`config.mk`:
```
export PLATFORM = asap7
export DESIGN_NAME = incdec_acc_p
export DESIGN_NICKNAME = d
export VERILOG_FILES = /design/src/rtl/incdec_pkg.sv /design/src/rtl/incdec_core.sv /design/src/rtl/incdec_acc_p.sv
export SDC_FILE = /design/constraint.sdc
export NUM_CORES = 1
export LEC_CHECK = 0
export BUFFER_PORTS_ARGS = -buffer_cell BUFx2_ASAP7_75t_R
export CORE_AREA = 2 2 6.1 6.3
export CORNER = WC
export CTS_CLUSTER_SIZE = 40
export DETAILED_ROUTE_END_ITERATION = 8
export DIE_AREA = 0 0 8.1 8.3
export PLACE_DENSITY = 0.69
export SLEW_MARGIN = 5
export SYNTH_ARGS = -nofsm -noshare
export SYNTH_HDL_FRONTEND = slang
export SYNTH_HIERARCHICAL = 1
export SYNTH_MINIMUM_KEEP_SIZE = 0
export SYNTH_SLANG_ARGS = --single-unit
export TNS_END_PERCENT = 100
```
`constraint.sdc`:
```
# times in ps, capacitances in fF
create_clock -name clk -period 750 [get_ports clk]
set_clock_uncertainty 5 [all_clocks]
set_input_delay 37.5 -clock clk [delete_from_list [all_inputs] [get_ports clk]]
set_output_delay 37.5 -clock clk [all_outputs]
set_load 1 [all_outputs]
```
`src/rtl/incdec_pkg.sv`:
```
// rtl/incdec_pkg.sv - shared op encodings and overflow-mode constants for the inc/dec accumulator
package incdec_pkg;

  localparam logic [1:0] OP_HOLD = 2'b00;
  localparam logic [1:0] OP_LOAD = 2'b01;
  localparam logic [1:0] OP_INC  = 2'b10;
  localparam logic [1:0] OP_DEC  = 2'b11;

  localparam int SAT_WRAP     = 0;
  localparam int SAT_SATURATE = 1;

endpackage

```
`src/rtl/incdec_core.sv`:
```
// rtl/incdec_core.sv - combinational N+1 bit increment/decrement with carry/borrow in the MSB
module incdec_core #(
  parameter int N = 4
) (
  input  logic [N-1:0] y_i,
  input  logic         dec_i,
  output logic [N:0]   res_o
);

  logic [N:0] y_ext;
  logic [N:0] one_ext;

  assign y_ext   = {1'b0, y_i};
  assign one_ext = {{N{1'b0}}, 1'b1};

  // Zero-extended operand: an increment from all-ones and a decrement from
  // zero both land with the extra MSB set, so it doubles as carry or borrow.
  always_comb begin
    res_o = dec_i ? (y_ext - one_ext) : (y_ext + one_ext);
  end

endmodule

```
`src/rtl/incdec_acc_p.sv`:
```
// rtl/incdec_acc_p.sv - load/increment/decrement accumulator with wrap or saturate overflow
module incdec_acc_p
  import incdec_pkg::*;
#(
  parameter int N   = 4,
  parameter int SAT = SAT_WRAP
) (
  input  logic         clk,
  input  logic         rst_n,
  input  logic         en,
  input  logic [1:0]   op,
  input  logic         Cin,
  input  logic [N-1:0] A,
  input  logic [N-1:0] B,
  output logic [N-1:0] Y,
  output logic         Cout,
  output logic         Zout,
  output logic         Vld
);

  logic [N-1:0] y_q, y_d;
  logic         cout_q, cout_d;
  logic         vld_q, vld_d;
  logic [N:0]   step_res;
  logic         step_dec;

  // op[0] alone separates DEC from INC; for HOLD/LOAD the result is unused.
  assign step_dec = (op == OP_DEC);

  incdec_core #(.N(N)) u_core (
    .y_i   (y_q),
    .dec_i (step_dec),
    .res_o (step_res)
  );

  // Next-state selection: idle cycles hold Y and drop both pulses.
  always_comb begin
    y_d    = y_q;
    cout_d = 1'b0;
    vld_d  = 1'b0;
    if (en) begin
      vld_d = 1'b1;
      case (op)
        OP_HOLD: y_d = y_q;
        OP_LOAD: y_d = Cin ? B : A;
        OP_INC, OP_DEC: begin
          cout_d = step_res[N];
          if (SAT == SAT_SATURATE && step_res[N]) begin
            y_d = y_q;
          end else begin
            y_d = step_res[N-1:0];
          end
        end
        default: y_d = y_q;
      endcase
    end
  end

  // State registers; reset discards any command in flight.
  always_ff @(posedge clk or negedge rst_n) begin
    if (!rst_n) begin
      y_q    <= '0;
      cout_q <= 1'b0;
      vld_q  <= 1'b0;
    end else begin
      y_q    <= y_d;
      cout_q <= cout_d;
      vld_q  <= vld_d;
    end
  end

  assign Y    = y_q;
  assign Cout = cout_q;
  assign Vld  = vld_q;
  assign Zout = (y_q == '0);

endmodule

```
==> results.toml, run 1 <==
[power_and_ir_drop]
p_sw_share_pct = 34.5
p_comb_share_pct = 53.4
clockPowerShare_pct = 17.8
irDropWorstVdd_uv = 703
p_switching_uw = 10.7
intPower_uw = 20.1
seq_power_share_pct = 28.8
total_power_uw = 30.9
powerDensity_nw_per_um2 = 3200
p_leak_uw = 0.0863

[synth]
synthArstFlopShare_pct = 100
synth.area.top_cells = "DFFASRHQNx1 (34%), AND2x2 (11%), INVx1 (8.6%), AO22x2 (6.6%), AO22x1 (5.9%)"
yosysSeqAreaShare_pct = 34.2
synth_area_leader_cell = "DFFASRHQNx1"
synth_top_area_share_pct = 34.2
synthCells = 54
dominantRegCellSynth = "DFFASRHQNx1"
syn_area_sq_um = 6.65
synth_cell_type_count = 18
synth.avg_cell_area_sq_um = 0.123
synth_warnings = 33
ys_ff_latch = 6

[cts]
cts_buffer_depth = 2
cts_setup_buffers = 0
cts_tree = "built"
cts_resized = 0
numCtsBuffers = 3
ctsRootBufferMaster = "BUFx2"
cts.sinks = 6
ctsHtreeMaxLevel = 1
ctsHoldBuffers = 3
clk_latency_ps = 52
clkSlewWorstSetupHoldPaths_ps = 18

[sta]
slew_headroom_pct = 70.0
setup_viol = 0
rsz0062_at_grt = "no"
fmax_ghz = 2.41
tightest_slew_ps = 95.9
tns_ps = 0
finalHoldViolCount = 0
period_share_pct = 55.4
holdWs_ps = 20.6
drv_slew = 0
layout_min_cycle_time_ps = 415

[finish]
final_nets = 102
design_area_sq_um = 9.64
area_growth_pct = 45.0
drive_above_1_share_pct = 50.6
n_antenna_cell = 0
fillerInstances = 112

[detailed_routing]
drt-vias-per-instance = 4.71
dr_wl_m3_microns = 59
wl_m2_microns = 54
wl_per_cell_microns = 1.28
drc = 0
drt-pass1-iter-count = 2
totalWireLength_microns = 147
m4_length_microns = 15
drtIter0Drc = 1
ant_nets = 0
vias = 542

[placement]
dp.final_hpwl_microns = 135
port_buffers = 20
gp_congestion = 0.487
place_area_sq_um = 9.20

[worst_setup_path]
worstSetupStartpoint = "Y[0]"
path_class = "reg -> reg"
crit_top_cell = "XNOR2x2"
startpoint_type = "flop"
required_ps = 765
crit_path_max_incr_delay_ps = 97
timing.critical_path.slowest_stage_cell = "DFFASRHQNx1"
r2r-start = "Y[0]"
r2r_slack_ps = 335
path_cells = "INVx1 -> FAx1 -> XNOR2x2 -> XNOR2x2 -> AO22x1 -> AO22x2"
ff2ff_path_depth = 6
endpoint_kind = "flop"
crit_arrival_ps = 430
worstReg2RegEnd = "Y[2]"
crit_fanout = 4

[global_route]
m3_usage_pct = 5.06
overflow = 0
grt_usage_pct = 2.86
grt_pass1_wl_microns = 242
grt_max_degree = 9
m4_usage_pct = 1.32
grtUsagem2_pct = 5.00
grt-busiest-layer = "M3"
grt_pass1_vias = 544

[floorplan]
dieArea_sq_um = 67.2
die_x_microns = 8.10
die_height_microns = 8.30
core_area_sq_um = 16.2
initial_core_util_pct = 41.1
io_pins = 21
num_rows = 15

[min_path]
min_to = "Cout"
worst_hold_path.num_cells = 2
worstHoldPathType = "in -> reg"
min_from = "op[1]"

[run]
drv_cap = 0

[run_status]
status = "finished, final reports clean"
[routing by layer]
metal / vias up / share of wire (%)
M7: - / 0
M6: 0 / 0
M4: 11 / 10
M1: 230 / -
M2: 273 / 37
M3: 28 / 40
M5: 0 / 12
[power by group through the flow]
stage | Sequential (uW) | Combinational, uW | Clock, uW
finish | 8.90 | 16.5 | 5.50
global route | 9.00 | 17.6 | 5.95
CTS | 8.95 | 16.7 | 5.56
detailed placement | 9.05 | 16.5 | 0
global placement | 8.97 | 16.4 | 0
floorplan | 8.83 | 12.2 | 0
[worst max path at each step]
stage | to | cells after the start | slack (ps)
finish | Y[2] | 6 | 335
global route | Y[2] | 6 | 322
CTS | Y[2] | 6 | 335
detailed placement | Y[2] | 6 | 339
global placement | Y[2] | 6 | 346
floorplan | Y[2] | 6 | 351
[critical path: cells and delay by family (launching register included)]
family	cells	cell delay (ps)
AO/OA/AOI/OAI	2	64
buffers and inverters	1	43
adder cells (fa/ha/maj)	1	62
flip-flops	1	97
XOR/XNOR	2	111
[cells in the mapped netlist (2+ instances only)]
master        n
AO21x1        4
OR4x1         2
DFFASRHQNx1   6
OR4x2         2
INVx1        13
NAND2x1       2
AO22x2        3
XNOR2x2       2
AO22x1        3
AND2x2        8
INVx2         2
[sequential cells by signal, indices dropped and copies added (netlist names)]
| name | flops |
|---|---|
| Y | 4 |
| Cout | 1 |
| Vld | 1 |
[cells in the final DEF (no fill, tap or decap), types with 2 or more instances in the layout]
| master | synthesis | routed |
|---|---|---|
| AND2x2 | 8 | 8 |
| AO21x1 | 4 | 4 |
| AO22x1 | 3 | 3 |
| AO22x2 | 3 | 3 |
| BUFx2 | 0 | 26 |
| DFFASRHQNx1 | 6 | 6 |
| INVx1 | 13 | 13 |
| INVx2 | 2 | 2 |
| NAND2x1 | 2 | 2 |
| OR4x1 | 2 | 2 |
| OR4x2 | 2 | 2 |
| TIEHIx1 | 1 | 6 |
| XNOR2x2 | 2 | 2 |
[through the flow]
stage / setup slack [ps] / utilization (%) / instances
5_1_grt: 322 / 59.5 / 115
2_1_floorplan: 351 / - / 59
4_1_cts: 335 / 59.5 / 115
3_5_place_dp: 339 / 56.8 / 109
6_report: 335 / 59.5 / 115
3_3_place_gp: 346 / 56.8 / 109
[cells by family after synthesis]
| family | share of synthesized area (%) |
|---|---|
| AND/OR/NAND/NOR | 22.6 |
| buffers and inverters | 10.3 |
| AO/OA/AOI/OAI | 21.7 |
| flip-flops | 34.2 |
| XOR/XNOR | 7.46 |
| adder cells (fa/ha/maj) | 3.07 |
| other | 0.658 |
[layout make-up]
cell class / count / area (sq um) / share of cell area [%]
tie cells: 6 / 0.262 / 2.72
repair buffers: 23 / 1.68 / 17.4
multi-input cells: 32 / 3.65 / 37.8
inverters: 15 / 0.685 / 7.11
clock buffers: 3 / 0.219 / 2.27
well taps: 30 / 0.875 / 9.08
flip-flops and latches: 6 / 2.27 / 23.6
No activity file was read; power rests on OpenSTA's default activity.
==> run 2, diff against run 1 <==
--- a/config.mk
+++ b/config.mk
@@ -5,13 +5,14 @@
 export SDC_FILE = /design/constraint.sdc
 export NUM_CORES = 1
 export LEC_CHECK = 0
+export ABC_AREA = 1
 export BUFFER_PORTS_ARGS = -buffer_cell BUFx2_ASAP7_75t_R
-export CORE_AREA = 2 2 6.1 6.3
+export CORE_MARGIN = 2
+export CORE_UTILIZATION = 51
 export CORNER = WC
 export CTS_CLUSTER_SIZE = 40
 export DETAILED_ROUTE_END_ITERATION = 8
-export DIE_AREA = 0 0 8.1 8.3
-export PLACE_DENSITY = 0.69
+export PLACE_DENSITY = 0.79
 export SLEW_MARGIN = 5
 export SYNTH_ARGS = -nofsm -noshare
 export SYNTH_HDL_FRONTEND = slang
==> constraint.sdc (replaced) <==
# times in ps, capacitances in fF
create_clock -name clk -period 415 [get_ports clk]
set_clock_uncertainty 5 [all_clocks]
set_input_delay 20.75 -clock clk [delete_from_list [all_inputs] [get_ports clk]]
set_output_delay 20.75 -clock clk [all_outputs]
set_load 1 [all_outputs]
==> run 2 against run 1 <==
Sequential share of layout area fell by 4.7 points. Routed wire length rose by 17%. Core utilization up 11 points. Cell area grew 25%. Total power up 84%. Non-clock buffer count is 1 higher. Sequential cell count unchanged. Critical path depth rose by 1. Clock power rose by 82%. Synthesized area grew 40%. Critical endpoint unchanged. Highest routed layer unchanged.
==> results.toml, run 2 <==
[run_status]
status = "finished, final reports clean"

[cts]
cts_setup_buffers = 0
ctsHtreeMaxLevel = 1
clkSlewWorstSetupHoldPaths_ps = 18
cts_resized = 0
cts_buffer_depth = 2
cts_tree = "built"
cts.sinks = 6
numCtsBuffers = 3
ctsRootBufferMaster = "BUFx2"
clk_latency_ps = 52

[global_route]
grt_pass1_vias = 699
grt_max_degree = 10
grt_usage_pct = 3.47
overflow = 0
grt_pass1_wl_microns = 306

[synth]
synth_top_area_share_pct = 24.5
syn_area_sq_um = 9.30
synth_area_leader_cell = "DFFASRHQNx1"
synth_top_cells_by_count = "INVx1 (17), NOR2x1 (11), AND2x2 (9), AOI21x1 (9), DFFASRHQNx1 (6)"
dominantRegCellSynth = "DFFASRHQNx1"
synth.area.top_cells = "DFFASRHQNx1 (24%), AOI21x1 (11%), NOR2x1 (10%), AND2x2 (8.5%), INVx1 (8.0%)"
synthArstFlopShare_pct = 100
synth_cell_type_count = 22
yosysSeqAreaShare_pct = 24.5
yosysMostFrequentCell = "INVx1"
synth.avg_cell_area_sq_um = 0.113
synthCells = 82
ys_ff_latch = 6
synth_warnings = 33

[sta]
tns_ps = 0
period_share_pct = 91.1
drv_slew = 0
rsz0062_at_grt = "no"
layout_min_cycle_time_ps = 378
fmax_ghz = 2.65
tightest_slew_ps = 87.9
finalHoldViolCount = 0
slew_headroom_pct = 72.5
setup_viol = 0
worst_slack_ps = 37.0

[worst_setup_path]
worstReg2RegEnd = "Y[2]"
r2r-start = "Y[1]"
timing.critical_path.slowest_stage_cell = "DFFASRHQNx1"
crit_arrival_ps = 395
path_class = "reg -> reg"
crit_top_cell = "INVx1"
crit_fanout = 5
cpLargestDelayFamily = "flip-flops"
crit_path_max_incr_delay_ps = 93
endpoint_kind = "flop"
r2r_slack_ps = 37
path_cells = "INVx1 -> FAx1 -> INVx1 -> XOR2x1 -> AND2x2 -> NOR2x1 -> AOI21x1"
cp_num_buf_inv = 2
ff2ff_path_depth = 7
required_ps = 432
startpoint_type = "flop"

[finish]
final_nets = 128
mostFrequentLayoutCells = "BUFx2 (27), INVx1 (17), NOR2x1 (11)"
largest_reg_flops = 4
fillerInstances = 98
area_growth_pct = 29.6
layout_commonest_cell = "BUFx2"
n_antenna_cell = 0
drive_above_1_share_pct = 41.4

[detailed_routing]
drtIter0Drc = 32
drc = 0
drt-vias-per-instance = 4.78
ant_nets = 0
totalWireLength_microns = 172
vias = 674
drt-pass1-iter-count = 2
wl_per_cell_microns = 1.22

[floorplan]
core_area_sq_um = 17.1
die_x_microns = 8.27
dieArea_sq_um = 68.4
num_rows = 15
io_pins = 21
die_height_microns = 8.27
initial_core_util_pct = 54.5

[placement]
port_buffers = 20
dp.final_hpwl_microns = 163
preCtsSetupSlack_ps = 35.5
gp_congestion = 0.476

[power_and_ir_drop]
irDropWorstVdd_uv = 1810
powerDensity_nw_per_um2 = 4710
total_power_uw = 56.7
p_leak_uw = 0.110

[min_path]
worstHoldPathType = "in -> async"

[run]
drv_cap = 0
==> run 2: power breakdown <==
part	switching, uW	internal [uW]	total [uW]	leakage (uW)
clock network	4.32	5.68	10.0	0.00283
logic	18.7	13.2	32.0	0.0926
registers	1.00	13.7	14.7	0.0145
==> run 2: worst register-to-register path, delay by kind of cell (launching register included) <==
kind	cells	stage delay, ps
simple gates	2	51
flops	1	93
buf+inv	2	91
xor+xnor	1	37
fa+ha+maj	1	54
compound gates	1	18
==> run 2: final cells by class <==
| cell class | count | area, sq um | area share, % |
|---|---|---|---|
| inverter | 20 | 0.948 | 7.86 |
| tap | 30 | 0.875 | 7.26 |
| clock buffer | 3 | 0.219 | 1.81 |
| multi-input combinational | 52 | 5.73 | 47.5 |
| sequential | 6 | 2.27 | 18.9 |
| tie | 6 | 0.262 | 2.18 |
| timing repair buffer | 24 | 1.75 | 14.5 |
==> run 2: worst max-delay path by stage <==
stage	from	end	slack (ps)	cells after the start
after CTS	Y[1]	Y[2]	35	7
after detailed placement	Y[1]	Y[2]	36	7
final	Y[1]	Y[2]	37	7
after global routing	Y[1]	Y[2]	18	7
after global placement	Y[1]	Y[2]	42	7
after floorplan	Y[1]	Y[2]	47	7
==> run 2: cells by family after synthesis <==
family | after synthesis | synth area share, %
simple gates | 36 | 40.0
buf+inv | 23 | 13.5
compound gates | 14 | 17.6
flops | 6 | 24.5
xor+xnor | 1 | 1.88
fa+ha+maj | 1 | 2.19
other cells | 1 | 0.470
==> run 2: layer usage <==
metal	track usage (%)	wire length, microns
M7	0	0
M6	0	0
M5	1.78	11
M4	1.51	18
M3	6.71	79
M2	6.92	62
==> run 2: per-stage QoR <==
step	area (sq um)	utilization, %	hold WS, ps	std cells
floorplan	9.52	-	-12.5	87
global placement	11.6	68.1	14.0	135
detailed placement	11.6	68.1	14.3	135
CTS	12.1	70.7	4.46	141
global route	12.1	70.7	2.89	141
finish	12.1	70.7	4.16	141
==> run 2: what timing repair did <==
item | 4_1_cts | 5_1_grt
setup endpoints to repair | 0 | 0
hold buffers | 3 | 0
hold endpoints to repair | 7 | 0
==> run 3, diff against run 2 <==
--- a/config.mk
+++ b/config.mk
@@ -8,11 +8,11 @@
 export ABC_AREA = 1
 export BUFFER_PORTS_ARGS = -buffer_cell BUFx2_ASAP7_75t_R
 export CORE_MARGIN = 2
-export CORE_UTILIZATION = 51
+export CORE_UTILIZATION = 55
 export CORNER = WC
 export CTS_CLUSTER_SIZE = 40
 export DETAILED_ROUTE_END_ITERATION = 8
-export PLACE_DENSITY = 0.79
+export PLACE_DENSITY = 0.84
 export SLEW_MARGIN = 5
 export SYNTH_ARGS = -nofsm -noshare
 export SYNTH_HDL_FRONTEND = slang
==> constraint.sdc (replaced) <==
# times in ps, capacitances in fF
create_clock -name clk -period 440 [get_ports clk]
set_clock_uncertainty 5 [all_clocks]
set_input_delay 22 -clock clk [delete_from_list [all_inputs] [get_ports clk]]
set_output_delay 22 -clock clk [all_outputs]
set_load 1 [all_outputs]
==> run 3 against run 2 <==
Register-to-register slack better by 15 ps. Setup slack gained 15 ps. Core utilization increased by 7.2 points. Sequential share of layout area is 0.21 points higher. Via count decreased by 3.6%. Global-route usage is 0.081 points higher. Sequential power down 5%. Non-clock buffer count shrank 1. Routed wire length is 1.2% higher.
==> results.toml, run 3 (synthesized netlist as in run 2, its figures left out) <==
[run_status]
status = "finished, final reports clean"

[cts]
cts_resized = 0
ctsHtreeMaxLevel = 1
cts_buffer_depth = 2
clkSlewWorstSetupHoldPaths_ps = 17
ctsRootBufferMaster = "BUFx2"
clk_latency_ps = 51
numCtsBuffers = 3
ctsHoldBuffers = 3
cts_setup_buffers = 0
cts.sinks = 6
cts_tree = "built"

[placement]
port_buffers = 20
gp_congestion = 0.497
dp.final_hpwl_microns = 159
place_area_sq_um = 11.5

[sta]
period_share_pct = 88.1
rsz0062_at_grt = "no"
layout_min_cycle_time_ps = 388
fmax_ghz = 2.58
setup_viol = 0
slew_headroom_pct = 69.8
drv_slew = 0
finalHoldViolCount = 0
tns_ps = 0
tightest_slew_ps = 96.6

[min_path]
worstHoldPathType = "in -> async"

[finish]
largest_reg_flops = 4
n_antenna_cell = 0
mostFrequentLayoutCells = "BUFx2 (26), INVx1 (17), NOR2x1 (11)"
area_growth_pct = 28.2
layout_commonest_cell = "BUFx2"
design_area_sq_um = 11.9
final_nets = 127
drive_above_1_share_pct = 40.9

[worst_setup_path]
endpoint_kind = "flop"
path_class = "reg -> reg"
ff2ff_path_depth = 7
r2r-start = "Y[1]"
r2r_slack_ps = 52
startpoint_type = "flop"
crit_fanout = 5
crit_end = "Y[2]"
worstReg2RegEnd = "Y[2]"
worstSetupStartpoint = "Y[1]"
required_ps = 456
crit_arrival_ps = 403

[detailed_routing]
ant_nets = 0
drt-vias-per-instance = 4.71
drc = 0
drt-pass1-iter-count = 2
vias = 650
totalWireLength_microns = 174
wl_per_cell_microns = 1.26
drtIter0Drc = 23

[floorplan]
num_rows = 14
initial_core_util_pct = 60.8
die_height_microns = 8.11
core_area_sq_um = 15.3
die_x_microns = 8.11
io_pins = 21
dieArea_sq_um = 65.8

[power_and_ir_drop]
irDropWorstVdd_uv = 1410
powerDensity_nw_per_um2 = 4460
p_leak_uw = 0.109

[global_route]
overflow = 0
grt_max_degree = 10
grt_usage_pct = 3.55
grt_pass1_wl_microns = 300
grt_pass1_vias = 660

[run]
drv_cap = 0
[run 3: changes by cell type in the layout (fill, tap and decap cells not counted)]
cell,before,now
BUFx2,27,26
[run 3: report_power, final]
group	switching, uW	internal (uW)
sequential	0.961	12.9
combinational	17.6	12.2
clock	3.99	5.36
[run 3: layout make-up]
type                            count  area, sq um
Fill cell                          88         3.38
Sequential cell                     6         2.27
Tie cell                            6        0.262
Timing Repair Buffer               23         1.68
Inverter                           20        0.948
Tap cell                           28        0.816
Clock buffer                        3        0.219
Multi-Input combinational cell     52         5.73
[run 3: worst max-delay path: stages (launching register included)]
cell,delay (ps)
DFFASRHQNx1,93
INVx1,57
FAx1,54
INVx1,38
XOR2x1,37
AND2x2,32
NOR2x1,19
AOI21x1,21
[run 3: stage by stage]
stage / utilization (%) / setup WS (ps) / std cells / hold slack [ps] / power (uW)
2_1_floorplan: - / 72.1 / 87 / -11.2 / 38.1
3_3_place_gp: 75.0 / 50.5 / 132 / 15.2 / 43.7
3_5_place_dp: 75.0 / 48.3 / 132 / 15.3 / 43.8
4_1_cts: 77.9 / 49.5 / 138 / 6.16 / 53.4
5_1_grt: 77.9 / 37.0 / 138 / 3.31 / 55.7
6_report: 77.9 / 52.4 / 138 / 5.76 / 53.2
[run 3: metal layers]
metal  GRT usage (%)  vias to the layer above  wire length (microns)
M1                 -                      289                      -
M5              1.99                        0                      8
M7                 0                        -                      0
M3              6.08                       31                     76
M4              2.33                        5                     22
M6                 0                        0                      0
M2              7.22                      325                     67
[run 3: how the worst min path moves through the flow]
stage | depth (start not counted) | startpoint | to
after floorplan | 0 | rst_n | Cout
after global placement | 1 | rst_n | Y[3]
after detailed placement | 1 | rst_n | Y[0]
after CTS | 3 | rst_n | Y[0]
after global routing | 3 | rst_n | Y[2]
final | 3 | rst_n | Y[0]
